==> config.mk <==
export PLATFORM = asap7
export DESIGN_NAME = conv_ctrl_fsm_flat
export DESIGN_NICKNAME = d
export VERILOG_FILES = /design/src/rtl/conv_ctrl_fsm_pkg.sv /design/src/rtl/conv_ctrl_fsm_if.sv /design/src/rtl/conv_ctrl_fsm_axis_counter.sv /design/src/rtl/conv_ctrl_fsm.sv /design/src/flat_wrapper.sv
export SDC_FILE = /design/constraint.sdc
export NUM_CORES = 1
export LEC_CHECK = 0
export ABC_AREA = 0
export BUFFER_PORTS_ARGS = -buffer_cell BUFx2_ASAP7_75t_R
export CAP_MARGIN = 10
export CORE_MARGIN = 1
export CORE_UTILIZATION = 52
export CORNER = BC
export CTS_BUF_LIST = BUFx4_ASAP7_75t_R BUFx8_ASAP7_75t_R
export DETAILED_ROUTE_END_ITERATION = 10
export GPL_TIMING_DRIVEN = 0
export PLACE_DENSITY_LB_ADDON = 0.15
export SKIP_CTS_REPAIR_TIMING = 1
export SLEW_MARGIN = 15
export SYNTH_ARGS = -nofsm -noshare
export SYNTH_HDL_FRONTEND = slang
export SYNTH_SLANG_ARGS = --single-unit
==> constraint.sdc <==
# times in ps, capacitances in fF
create_clock -name clk1 -period 180 [get_ports clk1]
set_input_delay 9 -clock clk1 [delete_from_list [all_inputs] [get_ports clk1]]
set_output_delay 9 -clock clk1 [all_outputs]
set_load 1 [all_outputs]
==> src/rtl/conv_ctrl_fsm_pkg.sv <==
// Shared types and helpers for the convolution PE-array controller.
// Latency: n/a (declarations only).
// Backpressure: n/a.
package conv_ctrl_pkg;

    typedef enum logic [2:0] {
        IDLE,
        COMPUTE,
        END_ROW,
        END_CHANNEL,
        END_FILTER,
        DONE
    } state_t;

    // Output feature map width/height for a square IFM and square kernel.
    function automatic int ofm_size(input int ifm, input int k, input int stride);
        return (ifm - k) / stride + 1;
    endfunction

endpackage

==> src/rtl/conv_ctrl_fsm_if.sv <==
// Control bundle between the pixel source / PE array and the conv controller.
// Latency: n/a (wiring only).
// Backpressure: in_valid low stalls the scan; no ready is returned.
interface conv_ctrl_fsm_if
    import conv_ctrl_pkg::*;
#(
    parameter int K     = 4,
    parameter int CNT_W = 8
);
    logic             start_conv;
    logic             abort;
    logic             in_valid;
    logic [K-1:0]     wr_en;
    logic [K-1:0]     rd_en;
    logic             wr_clr;
    logic             rd_clr;
    logic             psum_clr;
    logic             psum_acc;
    logic             ofm_valid;
    logic             busy;
    logic             done;
    logic [CNT_W-1:0] cnt_index;
    logic [CNT_W-1:0] cnt_line;
    logic [CNT_W-1:0] cnt_channel;
    logic [CNT_W-1:0] cnt_filter;

    modport master (
        output start_conv, abort, in_valid,
        input  wr_en, rd_en, wr_clr, rd_clr, psum_clr, psum_acc, ofm_valid,
        input  busy, done, cnt_index, cnt_line, cnt_channel, cnt_filter
    );

    modport slave (
        input  start_conv, abort, in_valid,
        output wr_en, rd_en, wr_clr, rd_clr, psum_clr, psum_acc, ofm_valid,
        output busy, done, cnt_index, cnt_line, cnt_channel, cnt_filter
    );
endinterface

==> src/rtl/conv_ctrl_fsm_axis_counter.sv <==
// Wrapping position counter for one scan axis (column or line) with stride-phase decode.
// Latency: count updates one cycle after en; last/phase decode the current count.
// Backpressure: holds while en is low; clr wins over en.
module conv_axis_counter
    import conv_ctrl_pkg::*;
#(
    parameter int LIMIT  = 9,
    parameter int K      = 4,
    parameter int STRIDE = 1,
    parameter int W      = 8
) (
    input  logic         clk1,
    input  logic         rst_n,
    input  logic         clr,
    input  logic         en,
    output logic [W-1:0] cnt,
    output logic         last,
    output logic         phase
);

    logic [31:0] cnt_ext;

    // Count 0..LIMIT-1 and wrap back to zero after the terminal value.
    always_ff @(posedge clk1 or negedge rst_n) begin
        if (!rst_n) begin
            cnt <= '0;
        end else if (clr) begin
            cnt <= '0;
        end else if (en) begin
            cnt <= last ? '0 : cnt + W'(1);
        end
    end

    assign last    = (cnt == W'(LIMIT - 1));
    assign cnt_ext = 32'(cnt);
    // High where a kernel window ends on this axis: past the first K-1 and on the stride grid.
    assign phase   = (cnt_ext >= 32'(K - 1)) &&
                     (((cnt_ext - 32'(K - 1)) % 32'(STRIDE)) == 32'd0);

endmodule

==> src/rtl/conv_ctrl_fsm.sv <==
// Layer scan controller: walks pixels, lines, channels and filters; drives line-buffer/PE/psum controls.
// Latency: enables are registered, 1 cycle after the accepted pixel; state decodes are immediate.
// Backpressure: in_valid low stalls the scan (counters hold, enables drop); abort returns to IDLE.
module conv_ctrl_fsm
    import conv_ctrl_pkg::*;
#(
    parameter int KERNEL_SIZE = 4,
    parameter int IFM_SIZE    = 9,
    parameter int STRIDE      = 1,
    parameter int CI          = 3,
    parameter int CO          = 4,
    parameter int CNT_W       = 8
) (
    input logic            clk1,
    input logic            rst_n,
    conv_ctrl_fsm_if.slave bus
);

    if (KERNEL_SIZE < 1 || IFM_SIZE < KERNEL_SIZE || STRIDE < 1) begin : g_bad_size
        $error("conv_ctrl_fsm: need KERNEL_SIZE>=1, IFM_SIZE>=KERNEL_SIZE, STRIDE>=1");
    end
    if ((ofm_size(IFM_SIZE, KERNEL_SIZE, STRIDE) - 1) * STRIDE + KERNEL_SIZE != IFM_SIZE) begin : g_bad_stride
        $error("conv_ctrl_fsm: (IFM_SIZE-KERNEL_SIZE) must be a multiple of STRIDE");
    end
    if (IFM_SIZE >= (1 << CNT_W) || CI >= (1 << CNT_W) || CO >= (1 << CNT_W)) begin : g_bad_width
        $error("conv_ctrl_fsm: CNT_W too narrow for IFM_SIZE/CI/CO");
    end

    state_t                 state;
    state_t                 state_nxt;
    logic                   accept;
    logic                   win;
    logic [CNT_W-1:0]       idx_cnt;
    logic [CNT_W-1:0]       line_cnt;
    logic [CNT_W-1:0]       ch_cnt;
    logic [CNT_W-1:0]       flt_cnt;
    logic                   idx_last;
    logic                   idx_phase;
    logic                   line_last;
    logic                   line_phase;
    logic                   ch_last;
    logic                   flt_last;
    logic [KERNEL_SIZE-1:0] wr_nxt;
    logic [KERNEL_SIZE-1:0] wr_q;
    logic [KERNEL_SIZE-1:0] rd_q;
    logic                   psum_clr_q;
    logic                   psum_acc_q;
    logic                   ofm_q;
    logic                   busy_c;
    logic                   done_c;
    logic                   row_clr_c;

    // A pixel is consumed only in COMPUTE; abort discards it.
    assign accept   = (state == COMPUTE) && bus.in_valid && !bus.abort;
    assign ch_last  = (ch_cnt == CNT_W'(CI - 1));
    assign flt_last = (flt_cnt == CNT_W'(CO - 1));

    conv_axis_counter #(
        .LIMIT (IFM_SIZE),
        .K     (KERNEL_SIZE),
        .STRIDE(STRIDE),
        .W     (CNT_W)
    ) u_index (
        .clk1 (clk1),
        .rst_n(rst_n),
        .clr  (bus.abort),
        .en   (accept),
        .cnt  (idx_cnt),
        .last (idx_last),
        .phase(idx_phase)
    );

    conv_axis_counter #(
        .LIMIT (IFM_SIZE),
        .K     (KERNEL_SIZE),
        .STRIDE(STRIDE),
        .W     (CNT_W)
    ) u_line (
        .clk1 (clk1),
        .rst_n(rst_n),
        .clr  (bus.abort),
        .en   (state == END_ROW),
        .cnt  (line_cnt),
        .last (line_last),
        .phase(line_phase)
    );

    // Channel and filter counters step once per END_CHANNEL / END_FILTER and wrap at the end.
    always_ff @(posedge clk1 or negedge rst_n) begin
        if (!rst_n) begin
            ch_cnt  <= '0;
            flt_cnt <= '0;
        end else if (bus.abort) begin
            ch_cnt  <= '0;
            flt_cnt <= '0;
        end else begin
            if (state == END_CHANNEL) ch_cnt  <= ch_last  ? '0 : ch_cnt + CNT_W'(1);
            if (state == END_FILTER)  flt_cnt <= flt_last ? '0 : flt_cnt + CNT_W'(1);
        end
    end

    // State register.
    always_ff @(posedge clk1 or negedge rst_n) begin
        if (!rst_n) state <= IDLE;
        else        state <= state_nxt;
    end

    // Next state: abort overrides everything, start is honoured only from IDLE.
    always_comb begin
        state_nxt = state;
        if (bus.abort) begin
            state_nxt = IDLE;
        end else begin
            case (state)
                IDLE:        if (bus.start_conv) state_nxt = COMPUTE;
                COMPUTE:     if (bus.in_valid && idx_last) state_nxt = END_ROW;
                END_ROW:     state_nxt = line_last ? END_CHANNEL : COMPUTE;
                END_CHANNEL: state_nxt = ch_last ? END_FILTER : COMPUTE;
                END_FILTER:  state_nxt = flt_last ? DONE : COMPUTE;
                DONE:        state_nxt = IDLE;
                default:     state_nxt = IDLE;
            endcase
        end
    end

    // State decodes: busy, done pulse and end-of-line pointer clears.
    always_comb begin
        busy_c    = (state != IDLE);
        done_c    = (state == DONE);
        row_clr_c = (state == END_ROW);
    end

    // Window / row-write decode on the position of the pixel being accepted.
    always_comb begin
        win = line_phase && idx_phase;
        for (int i = 0; i < KERNEL_SIZE; i++) begin
            wr_nxt[i] = accept && (line_cnt >= CNT_W'(i));
        end
    end

    // Register the per-pixel enables; non-accept cycles (stall, bubbles, abort) yield zeros.
    always_ff @(posedge clk1 or negedge rst_n) begin
        if (!rst_n) begin
            wr_q       <= '0;
            rd_q       <= '0;
            psum_clr_q <= 1'b0;
            psum_acc_q <= 1'b0;
            ofm_q      <= 1'b0;
        end else begin
            wr_q       <= wr_nxt;
            rd_q       <= {KERNEL_SIZE{accept && win}};
            psum_clr_q <= accept && win && (ch_cnt == '0);
            psum_acc_q <= accept && win && (ch_cnt != '0);
            ofm_q      <= accept && win && ch_last;
        end
    end

    assign bus.wr_en       = wr_q;
    assign bus.rd_en       = rd_q;
    assign bus.psum_clr    = psum_clr_q;
    assign bus.psum_acc    = psum_acc_q;
    assign bus.ofm_valid   = ofm_q;
    assign bus.wr_clr      = row_clr_c;
    assign bus.rd_clr      = row_clr_c;
    assign bus.busy        = busy_c;
    assign bus.done        = done_c;
    assign bus.cnt_index   = idx_cnt;
    assign bus.cnt_line    = line_cnt;
    assign bus.cnt_channel = ch_cnt;
    assign bus.cnt_filter  = flt_cnt;

endmodule

==> src/flat_wrapper.sv <==
// flat-port wrapper written by rule: the top's interface ports become plain ports
module conv_ctrl_fsm_flat import conv_ctrl_pkg::*;
#(
    parameter int KERNEL_SIZE = 4,
    parameter int IFM_SIZE    = 9,
    parameter int STRIDE      = 1,
    parameter int CI          = 3,
    parameter int CO          = 4,
    parameter int CNT_W       = 8
)
  (clk1, rst_n, bus_start_conv, bus_abort, bus_in_valid, bus_wr_en, bus_rd_en, bus_wr_clr, bus_rd_clr, bus_psum_clr, bus_psum_acc, bus_ofm_valid, bus_busy, bus_done, bus_cnt_index, bus_cnt_line, bus_cnt_channel, bus_cnt_filter);
  conv_ctrl_fsm_if #(.K(4), .CNT_W(CNT_W)) bus_i ();
  input logic clk1;
  input logic rst_n;
  input wire logic [$bits(bus_i.start_conv)-1:0] bus_start_conv;
  input wire logic [$bits(bus_i.abort)-1:0] bus_abort;
  input wire logic [$bits(bus_i.in_valid)-1:0] bus_in_valid;
  output wire logic [$bits(bus_i.wr_en)-1:0] bus_wr_en;
  output wire logic [$bits(bus_i.rd_en)-1:0] bus_rd_en;
  output wire logic [$bits(bus_i.wr_clr)-1:0] bus_wr_clr;
  output wire logic [$bits(bus_i.rd_clr)-1:0] bus_rd_clr;
  output wire logic [$bits(bus_i.psum_clr)-1:0] bus_psum_clr;
  output wire logic [$bits(bus_i.psum_acc)-1:0] bus_psum_acc;
  output wire logic [$bits(bus_i.ofm_valid)-1:0] bus_ofm_valid;
  output wire logic [$bits(bus_i.busy)-1:0] bus_busy;
  output wire logic [$bits(bus_i.done)-1:0] bus_done;
  output wire logic [$bits(bus_i.cnt_index)-1:0] bus_cnt_index;
  output wire logic [$bits(bus_i.cnt_line)-1:0] bus_cnt_line;
  output wire logic [$bits(bus_i.cnt_channel)-1:0] bus_cnt_channel;
  output wire logic [$bits(bus_i.cnt_filter)-1:0] bus_cnt_filter;
  assign bus_i.start_conv = bus_start_conv;
  assign bus_i.abort = bus_abort;
  assign bus_i.in_valid = bus_in_valid;
  assign bus_wr_en = bus_i.wr_en;
  assign bus_rd_en = bus_i.rd_en;
  assign bus_wr_clr = bus_i.wr_clr;
  assign bus_rd_clr = bus_i.rd_clr;
  assign bus_psum_clr = bus_i.psum_clr;
  assign bus_psum_acc = bus_i.psum_acc;
  assign bus_ofm_valid = bus_i.ofm_valid;
  assign bus_busy = bus_i.busy;
  assign bus_done = bus_i.done;
  assign bus_cnt_index = bus_i.cnt_index;
  assign bus_cnt_line = bus_i.cnt_line;
  assign bus_cnt_channel = bus_i.cnt_channel;
  assign bus_cnt_filter = bus_i.cnt_filter;
  conv_ctrl_fsm #(.KERNEL_SIZE(KERNEL_SIZE), .IFM_SIZE(IFM_SIZE), .STRIDE(STRIDE), .CI(CI), .CO(CO), .CNT_W(CNT_W)) u_core (.clk1(clk1), .rst_n(rst_n), .bus(bus_i));
endmodule
==> results.sh, run 1 <==
export IMPL_endpoint_kind="flip-flop"
export IMPL_r2r_cells=6
export IMPL_setup_ws_ps=-3.24
export IMPL_fin_crit_sh=1.02
export IMPL_yosysWarnings=1
export IMPL_critPathLaunchType="flip-flop"
export IMPL_cp_required_ps=209
export IMPL_final_nets=391
export IMPL_path_class="reg2reg"
export IMPL_grt_first_pass_wirelength_um=1140
export IMPL_dpl_hpwl_um=516
export IMPL_floorplan_initialDensity=0.535
export IMPL_path_max_fanout=5
export IMPL_cts_buffers=5
export IMPL_layout_drive_gt1_share=0.398
export IMPL_drtIter0Drc=53
export IMPL_ir_worst_vdd_v=0.00518
export IMPL_timing_rr_end="u_core.bus.ofm_valid$_DFF_PN0_"
export IMPL_nFillCells=378
export IMPL_io_pins=52
export IMPL_powerDensity_mw_per_mm2=10600
export IMPL_wl_per_cell_um=1.64
export IMPL_p_int_w=0.000326
export IMPL_rsz0062_at_grt="yes"
export IMPL_combPwrFrac=0.160
export IMPL_finalCriticalPeriod_ps=183
export IMPL_first_global_vias=2500
export IMPL_p_clk_frac=0.427
export IMPL_worst_pin_slew_ps=140
export IMPL_syn_avg_cell_area_um2=0.138
export IMPL_gp_congestion=0.536
export IMPL_die_h_um=10.3
export IMPL_place_ws_ps=-6.42
export IMPL_place_area_um2=43.0
export IMPL_num_rows=30
export IMPL_max_freq_ghz=5.46
export IMPL_insertion_delay_ps=43
export IMPL_die_area_um2=106
export IMPL_postRouteAntennaNets=0
export IMPL_setup_viol=8
export IMPL_design_area_um2=46.5
export IMPL_maxCapViolCount=0
export IMPL_synth_seq_area_share=0.456
export IMPL_path_clk_slew_ps=18
export IMPL_hold_violations=0
export IMPL_grt_overflow=0
export IMPL_synth_cell_types=32
export IMPL_seqPwrFrac=0.413
export IMPL_setup_tns_final_ps=-16.2
export IMPL_numClockSinks=43
export IMPL_slew_headroom=0.562
export IMPL_reg2reg_from="u_core.state[1]$_DFFE_PN0P_"
export IMPL_core_um2=66.9
export IMPL_drt_total_wl_um=732
export IMPL_cts_max_level=2
export IMPL_failed_checks="negative setup slack"
export IMPL_cts_path_max_buffers=2
export IMPL_ys_async_sr_fraction=1.00
export IMPL_drcViolationCount=0
export IMPL_power_switching_w=0.000167
export IMPL_grt_max_degree=44
export IMPL_synthCells=259
export IMPL_numPortBuffers=50
export IMPL_rrSetupSlack_ps=-3
export IMPL_hold_class="in2async"
export IMPL_num_antenna_cells=0
export IMPL_via_per_inst=6.28
export IMPL_grt_usage=0.0813
export IMPL_fp_dieW_um=10.3
export IMPL_maxSlewViolCount=0
export IMPL_ys_ff_latch=43
export IMPL_area_growth_pct=29.8
export IMPL_cts_root_buf="BUFx4"
export IMPL_cts_tree="done"
export IMPL_drt_first_pass_iters=3
export IMPL_worst_ep_arrival_time_ps=212
export IMPL_netlist_area_um2=35.8
export IMPL_status="finished with violations"
export IMPL_fin_skew_ps=3.45
export IMPL_switching_share=0.339
export IMPL_p_leak_nw=25.7
export IMPL_vias=2808
export IMPL_yosys_most_used_dff="DFFASRHQNx1"
synthesized netlist by cell type (2+ instances only):
library cell,n,area share
INVx1,50,0.061
AND2x2,14,0.034
AND5x1,8,0.026
NAND2x1,9,0.022
NOR3x1,6,0.027
OR5x1,5,0.016
BUFx4f,2,0.0065
OR2x2,7,0.017
AND4x1,4,0.011
XNOR2x2,9,0.040
BUFx6f,2,0.0081
OR4x1,9,0.026
AOI21x1,5,0.016
AND3x1,16,0.039
BUFx2,12,0.024
NOR2x1,5,0.012
OR3x1,14,0.034
AO21x1,7,0.017
DFFASRHQNx1,43,0.46
OA211x2,6,0.020
OA21x2,8,0.023
OAI21x1,8,0.026
flip-flops by register name, summed over array words and instances, names as in the netlist:
signal / cells
u_core.bus.cnt_channel: 8
u_core.bus.cnt_filter: 8
u_core.u_index.cnt: 8
u_core.u_line.cnt: 8
u_core.bus.wr_en: 4
u_core.state: 3
u_core.bus.ofm_valid: 1
u_core.bus.psum_acc: 1
u_core.bus.psum_clr: 1
u_core.bus.rd_en: 1
cell families after synthesis:
group                  share of synthesized area
AND/OR/NAND/NOR                            0.273
buffers and inverters                      0.102
flip-flops                                 0.456
AO/OA/AOI/OAI                              0.128
XOR/XNOR                                  0.0403
other                                    0.00122
cells in the final DEF, fill, tap and decap left out, types with 9 or more instances in the layout:
master | synthesis | layout
AND3x1 | 16 | 16
AND2x2 | 14 | 14
TIEHIx1 | 1 | 43
OR3x1 | 14 | 14
BUFx3 | 0 | 21
XNOR2x2 | 9 | 9
DFFASRHQNx1 | 43 | 43
BUFx2 | 12 | 67
INVx1 | 50 | 48
NAND2x1 | 9 | 9
critical path: stages, from the launching register on:
cell         delay, ps
DFFASRHQNx1         58
BUFx3               19
AND2x4              15
AND4x2              27
OA21x2              19
BUFx6f              13
AND3x1              17
per-layer routing:
| layer | vias to the layer above | wire length [um] | global-route usage |
|---|---|---|---|
| M1 | 1075 | - | - |
| M2 | 1517 | 263 | 0.182 |
| M3 | 187 | 365 | 0.160 |
| M4 | 29 | 76 | 0.0273 |
| M5 | 0 | 27 | 0.0292 |
| M6 | 0 | 0 | 0 |
| M7 | - | 0 | 0 |
worst max-delay path by stage:
stage                                                start                                to
after floorplan           u_core.u_line.cnt[1]$_DFFE_PN0P_  u_core.u_line.cnt[7]$_DFFE_PN0P_
after global placement         u_core.state[0]$_DFFE_PN0P_  u_core.u_line.cnt[7]$_DFFE_PN0P_
after detailed placement       u_core.state[0]$_DFFE_PN0P_  u_core.u_line.cnt[7]$_DFFE_PN0P_
after CTS                      u_core.state[1]$_DFFE_PN0P_                        bus_wr_clr
after global routing           u_core.state[0]$_DFFE_PN0P_  u_core.u_line.cnt[7]$_DFFE_PN0P_
final                          u_core.state[1]$_DFFE_PN0P_    u_core.bus.ofm_valid$_DFF_PN0_
power by group through the flow:
stage               clock, W  combinational (W)  sequential (W)
global placement           0          0.0000645        0.000210
global route        0.000219          0.0000825        0.000204
floorplan                  0          0.0000469        0.000210
detailed placement         0          0.0000650        0.000210
finish              0.000211          0.0000788        0.000204
CTS                 0.000211          0.0000652        0.000204
stage by stage:
stage | hold WS [ps] | cells | total power, W | utilization
after floorplan | -7.90 | 301 | 0.000256 | -
after global placement | 27.9 | 411 | 0.000275 | 0.643
after detailed placement | 27.9 | 411 | 0.000275 | 0.643
after CTS | -18.7 | 419 | 0.000480 | 0.654
after global routing | 5.69 | 447 | 0.000506 | 0.694
final | 3.46 | 447 | 0.000493 | 0.694
layout make-up:
class	count	area [um2]	area share
tie	43	1.88	0.0405
buffer	15	1.49	0.0320
inverter	51	2.27	0.0490
clock buffer	7	0.714	0.0154
multi-input combinational	148	15.9	0.343
clock inverter	1	0.0583	0.00126
sequential	43	16.3	0.351
tap	60	1.75	0.0377
timing repair buffer	79	6.05	0.130
Power figures use the tool's default switching activity.
==> run 2: changes to the inputs <==
--- a/config.mk
+++ b/config.mk
@@ -13,7 +13,6 @@
 export CORNER = BC
 export CTS_BUF_LIST = BUFx4_ASAP7_75t_R BUFx8_ASAP7_75t_R
 export DETAILED_ROUTE_END_ITERATION = 10
-export GPL_TIMING_DRIVEN = 0
 export PLACE_DENSITY_LB_ADDON = 0.15
 export SKIP_CTS_REPAIR_TIMING = 1
 export SLEW_MARGIN = 15
==> run 2 against run 1 <==
Largest cell class unchanged. Critical path depth is 1 lower. First-iteration DRC count is 57% higher. Critical path type unchanged. Fmax is 2.5% higher. Largest power group unchanged. Combinational power is 7.9% lower. Core utilization is 1.4 points lower. Flip-flop and latch count stayed put. Power is 2.7% lower. The run ends with negative hold slack unresolved. Routed wire length is 7.5% lower. Non-clock buffer count is 8 lower.
==> results.sh, run 2 (synthesized netlist as in run 1, its figures left out) <==
export IMPL_layout_drive_gt1_share=0.383
export IMPL_critPathLaunchType="flip-flop"
export IMPL_numPortBuffers=51
export IMPL_grt_usage=0.0786
export IMPL_status="finished with violations"
export IMPL_floorplan_initialDensity=0.535
export IMPL_area_growth_pct=27.3
export IMPL_cts_max_level=2
export IMPL_gp_congestion=0.540
export IMPL_fp_dieW_um=10.3
export IMPL_failed_checks="negative hold slack"
export IMPL_p_leak_nw=24.8
export IMPL_drt_total_wl_um=677
export IMPL_final_util=0.681
export IMPL_mostFrequentLayoutCells="BUFx2, INVx1, DFFASRHQNx1, TIEHIx1, BUFx3"
export IMPL_cts_tree="done"
export IMPL_p_total_w=0.000480
export IMPL_critPathTopFamily="simple AND/OR/NAND/NOR gates"
export IMPL_final_nets=383
export IMPL_hold_class="in2async"
export IMPL_drtIter0Drc=83
export IMPL_numClockSinks=43
export IMPL_grt_max_degree=44
export IMPL_path_class="reg2reg"
export IMPL_fin_crit_sh=0.993
export IMPL_endpoint_kind="flip-flop"
export IMPL_io_pins=52
export IMPL_drcViolationCount=0
export IMPL_slew_headroom=0.546
export IMPL_cts_root_buf="BUFx4"
export IMPL_hold_violations=2
export IMPL_worst_pin_slew_ps=145
export IMPL_whs_ps=-0.612
export IMPL_via_per_inst=6.16
export IMPL_die_h_um=10.3
export IMPL_num_rows=30
export IMPL_maxCapViolCount=0
export IMPL_path_max_fanout=8
export IMPL_nFillCells=396
export IMPL_insertion_delay_ps=42
export IMPL_max_freq_ghz=5.60
export IMPL_die_area_um2=106
export IMPL_cts_path_max_buffers=2
export IMPL_maxSlewViolCount=0
export IMPL_cts_buffers=5
export IMPL_powerDensity_mw_per_mm2=10500
export IMPL_fin_skew_ps=2.56
export IMPL_postRouteAntennaNets=0
export IMPL_vias=2703
export IMPL_cp_required_ps=209
export IMPL_worst_path_buf_inv=2
export IMPL_first_global_vias=2469
export IMPL_core_um2=66.9
export IMPL_setup_viol=0
export IMPL_path_clk_slew_ps=19
export IMPL_grt_first_pass_wirelength_um=1120
export IMPL_slowest_delay_ps=46
export IMPL_num_antenna_cells=0
export IMPL_wl_per_cell_um=1.54
export IMPL_slowest_stage="DFFASRHQNx1"
export IMPL_dpl_hpwl_um=511
export IMPL_worst_ep_arrival_time_ps=208
export IMPL_final_common_cell="BUFx2"
export IMPL_drt_first_pass_iters=3
export IMPL_path_cells="INVx1 -> BUFx3 -> AND5x1 -> XNOR2x2 -> AND2x2"
export IMPL_ir_worst_vdd_v=0.00496
export IMPL_grt_overflow=0
export IMPL_finalCriticalPeriod_ps=179
run 2: cell count changes in the layout (fill, tap and decap cells not counted), sizes merged:
cell,before,now
BUF,101,92
INV,52,53
run 2: path summary, 6_finish.rpt:
path                       cells past startpoint                                   end  slack, ps                              start
setup reg to reg                               5     u_core.u_index.cnt[2]$_DFFE_PN0P_          1        u_core.state[0]$_DFFE_PN0P_
setup / recovery                               5     u_core.u_index.cnt[2]$_DFFE_PN0P_          1        u_core.state[0]$_DFFE_PN0P_
hold / removal                                 2  u_core.bus.cnt_filter[4]$_DFFE_PN0P_       -0.6                              rst_n
min in group clk1                              4  u_core.bus.cnt_filter[5]$_DFFE_PN0P_          5                          bus_abort
max in group asynchronous                      2     u_core.u_index.cnt[6]$_DFFE_PN0P_        149                              rst_n
hold reg to reg                                1     u_core.u_index.cnt[3]$_DFFE_PN0P_         46  u_core.u_index.cnt[3]$_DFFE_PN0P_
run 2: metrics by stage:
stage / setup slack, ps / cell area (um2) / std cells / TNS, ps / hold WS [ps]
after floorplan: 3.56 / 37.6 / 301 / 0 / -7.90
after global placement: 6.07 / 43.9 / 421 / 0 / 27.8
after detailed placement: 4.24 / 43.9 / 421 / 0 / 27.9
after CTS: -5.59 / 44.6 / 429 / -11.1 / -19.0
after global routing: -1.19 / 45.5 / 439 / -2.18 / 2.64
final: 1.27 / 45.5 / 439 / 0 / -0.612
run 2: cell type report:
type,count,area (um2),area share
clock buffers,6,0.612,0.0134
clock inverters,2,0.146,0.00320
inverters,51,2.25,0.0493
multi-input cells,148,15.9,0.350
flip-flops and latches,43,16.3,0.358
well taps,60,1.75,0.0384
tie cells,43,1.88,0.0413
repair buffers,86,6.68,0.147
run 2: where the power goes:
part           switching, W  internal (W)  leakage (nW)
clock network      0.000119     0.0000858         0.554
logic             0.0000467     0.0000258          19.9
registers        0.00000230      0.000200          4.29
total              0.000168      0.000312          24.8
run 2: per-layer routing:
layer,track usage,up-vias,routed length (um)
M5,0.0269,0,22
M3,0.157,145,337
M6,0,0,0
M1,-,1060,-
M4,0.0243,27,64
M2,0.177,1471,254
M7,0,-,0
==> run 3: changes to the inputs <==
--- a/config.mk
+++ b/config.mk
@@ -9,7 +9,7 @@
 export BUFFER_PORTS_ARGS = -buffer_cell BUFx2_ASAP7_75t_R
 export CAP_MARGIN = 10
 export CORE_MARGIN = 1
-export CORE_UTILIZATION = 52
+export CORE_UTILIZATION = 40
 export CORNER = BC
 export CTS_BUF_LIST = BUFx4_ASAP7_75t_R BUFx8_ASAP7_75t_R
 export DETAILED_ROUTE_END_ITERATION = 10
==> run 3 against run 2 <==
The flow now finishes without violations. Critical path depth shrank 1. Worst setup slack worse by 0.51 ps. Sequential power barely moved. Combinational power barely moved. Power up 2.9%. Via count is 1.0% higher. Sequential share of layout area is 0.57 points lower. Die area up 24%. Clock skew grew 0.21 ps. Register-to-register slack is essentially flat. Hold slack improved by 2.3 ps. Fmax down 0.28%.
==> results.sh, run 3 (synthesized netlist as in run 1, its figures left out) <==
export IMPL_grt_max_degree=44
export IMPL_slowest_stage="DFFASRHQNx1"
export IMPL_reg2reg_from="u_core.state[1]$_DFFE_PN0P_"
export IMPL_via_per_inst=6.08
export IMPL_finalCriticalPeriod_ps=179
export IMPL_grt_overflow=0
export IMPL_path_clk_slew_ps=19
export IMPL_drtIter0Drc=36
export IMPL_rsz0062_at_grt="yes"
export IMPL_grt_first_pass_wirelength_um=1180
export IMPL_worst_pin_slew_ps=146
export IMPL_timing_rr_end="u_core.u_line.cnt[7]$_DFFE_PN0P_"
export IMPL_path_max_fanout=9
export IMPL_wl_per_cell_um=1.63
export IMPL_cts_buffers=5
export IMPL_cts_path_max_buffers=2
export IMPL_critPathLaunch="u_core.state[1]$_DFFE_PN0P_"
export IMPL_fp_dieW_um=11.5
export IMPL_area_growth_pct=29.4
export IMPL_path_common_cell="OR5x1"
export IMPL_vias=2730
export IMPL_setup_tns_final_ps=0
export IMPL_drt_first_pass_iters=3
export IMPL_num_rows=34
export IMPL_layout_drive_gt1_share=0.391
export IMPL_maxCapViolCount=0
export IMPL_max_freq_ghz=5.58
export IMPL_cts_root_buf="BUFx4"
export IMPL_cts_tree="done"
export IMPL_r2r_cells=4
export IMPL_slowest_delay_ps=58
export IMPL_critPathLaunchType="flip-flop"
export IMPL_gp_congestion=0.554
export IMPL_ff_latch_area_um2=16.3
export IMPL_place_area_um2=44.2
export IMPL_numClockSinks=43
export IMPL_ir_worst_vdd_v=0.00400
export IMPL_slew_headroom=0.544
export IMPL_multiInputGateArea_um2=16.1
export IMPL_fin_skew_ps=2.77
export IMPL_drcViolationCount=0
export IMPL_final_nets=385
export IMPL_hold_class="in2async"
export IMPL_nFillCells=496
export IMPL_cts_max_level=2
export IMPL_insertion_delay_ps=43
export IMPL_fin_crit_sh=0.996
export IMPL_cp_required_ps=211
export IMPL_maxSlewViolCount=0
export IMPL_postRouteAntennaNets=0
export IMPL_endpoint_kind="flip-flop"
export IMPL_drt_total_wl_um=733
export IMPL_path_class="reg2reg"
export IMPL_powerDensity_mw_per_mm2=10700
export IMPL_grt_usage=0.0678
export IMPL_hold_violations=0
export IMPL_status="completed"
export IMPL_io_pins=52
export IMPL_dpl_hpwl_um=552
export IMPL_core_um2=86.3
export IMPL_worst_ep_arrival_time_ps=210
export IMPL_rrSetupSlack_ps=0.8
export IMPL_design_area_um2=46.3
export IMPL_mostFrequentLayoutCells="BUFx2, INVx1, DFFASRHQNx1, TIEHIx1, BUFx3"
export IMPL_path_cells="BUFx6f -> OR5x1 -> OR5x1 -> OAI21x1"
export IMPL_die_h_um=11.5
export IMPL_setup_viol=0
export IMPL_final_common_cell="BUFx2"
export IMPL_die_area_um2=131
export IMPL_num_antenna_cells=0
export IMPL_whs_ps=1.69
export IMPL_p_leak_nw=25.5
export IMPL_first_global_vias=2444
export IMPL_numPortBuffers=51
export IMPL_floorplan_initialDensity=0.415
==> run 3: changes by cell type in the layout (fill, tap and decap cells not counted) <==
cell    delta
AND5x2     +1
AND5x1     -1
INVx3      -1
BUFx8      +1
BUFx3      +3
BUFx4      -1
INVx1      -1
BUFx6f     +1
INVx2      +2
BUFx2      -2
==> run 3: through the flow <==
stage,setup WS (ps),cells,util,power (W)
floorplan,3.56,301,-,0.000256
global placement,3.15,429,0.512,0.000276
detailed placement,1.49,429,0.512,0.000276
CTS,-8.50,437,0.521,0.000491
global route,-2.35,449,0.537,0.000509
finish,0.764,449,0.537,0.000494
==> run 3: layer usage <==
layer  routed length (um)  up-vias  global-route usage  part of all wire
M7                      0        -                   0                 0
M6                      0        0                   0                 0
M5                     22        0              0.0171             0.030
M4                     59       30              0.0219             0.080
M3                    368      146               0.138              0.50
M2                    283     1490               0.153              0.39
M1                      -     1064                   -                 -
==> run 3: worst max-delay path, delay by kind of cell (launching register included) <==
kind,cells,cell delay [ps]
AND/OR/NAND/NOR,2,78
flip-flops,1,58
buffers and inverters,1,22
AO/OA/AOI/OAI,1,7
==> run 3: cell type report <==
class,instances,share of cell area
sequential,43,0.352
multi-input combinational,148,0.348
timing repair buffer,88,0.150
inverter,51,0.0488
tap,68,0.0428
tie,43,0.0406
clock buffer,6,0.0148
clock inverter,2,0.00283
==> run 3: power breakdown <==
group | leakage [nW] | switching [W] | internal, W | total (W)
clock network | 0.614 | 0.000122 | 0.0000965 | 0.000219
logic | 20.6 | 0.0000471 | 0.0000258 | 0.0000729
registers | 4.29 | 0.00000224 | 0.000200 | 0.000202
total | 25.5 | 0.000172 | 0.000322 | 0.000494
==> run 3: worst max-delay path by stage <==
stage	slack [ps]	cells past startpoint	to
3_3_place_gp	3	4	u_core.bus.cnt_channel[7]$_DFFE_PN0P_
5_1_grt	-2	4	bus_busy
3_5_place_dp	1	4	u_core.u_line.cnt[7]$_DFFE_PN0P_
2_1_floorplan	4	4	u_core.u_line.cnt[7]$_DFFE_PN0P_
6_report	0.8	4	u_core.u_line.cnt[7]$_DFFE_PN0P_
4_1_cts	-8	4	bus_rd_clr
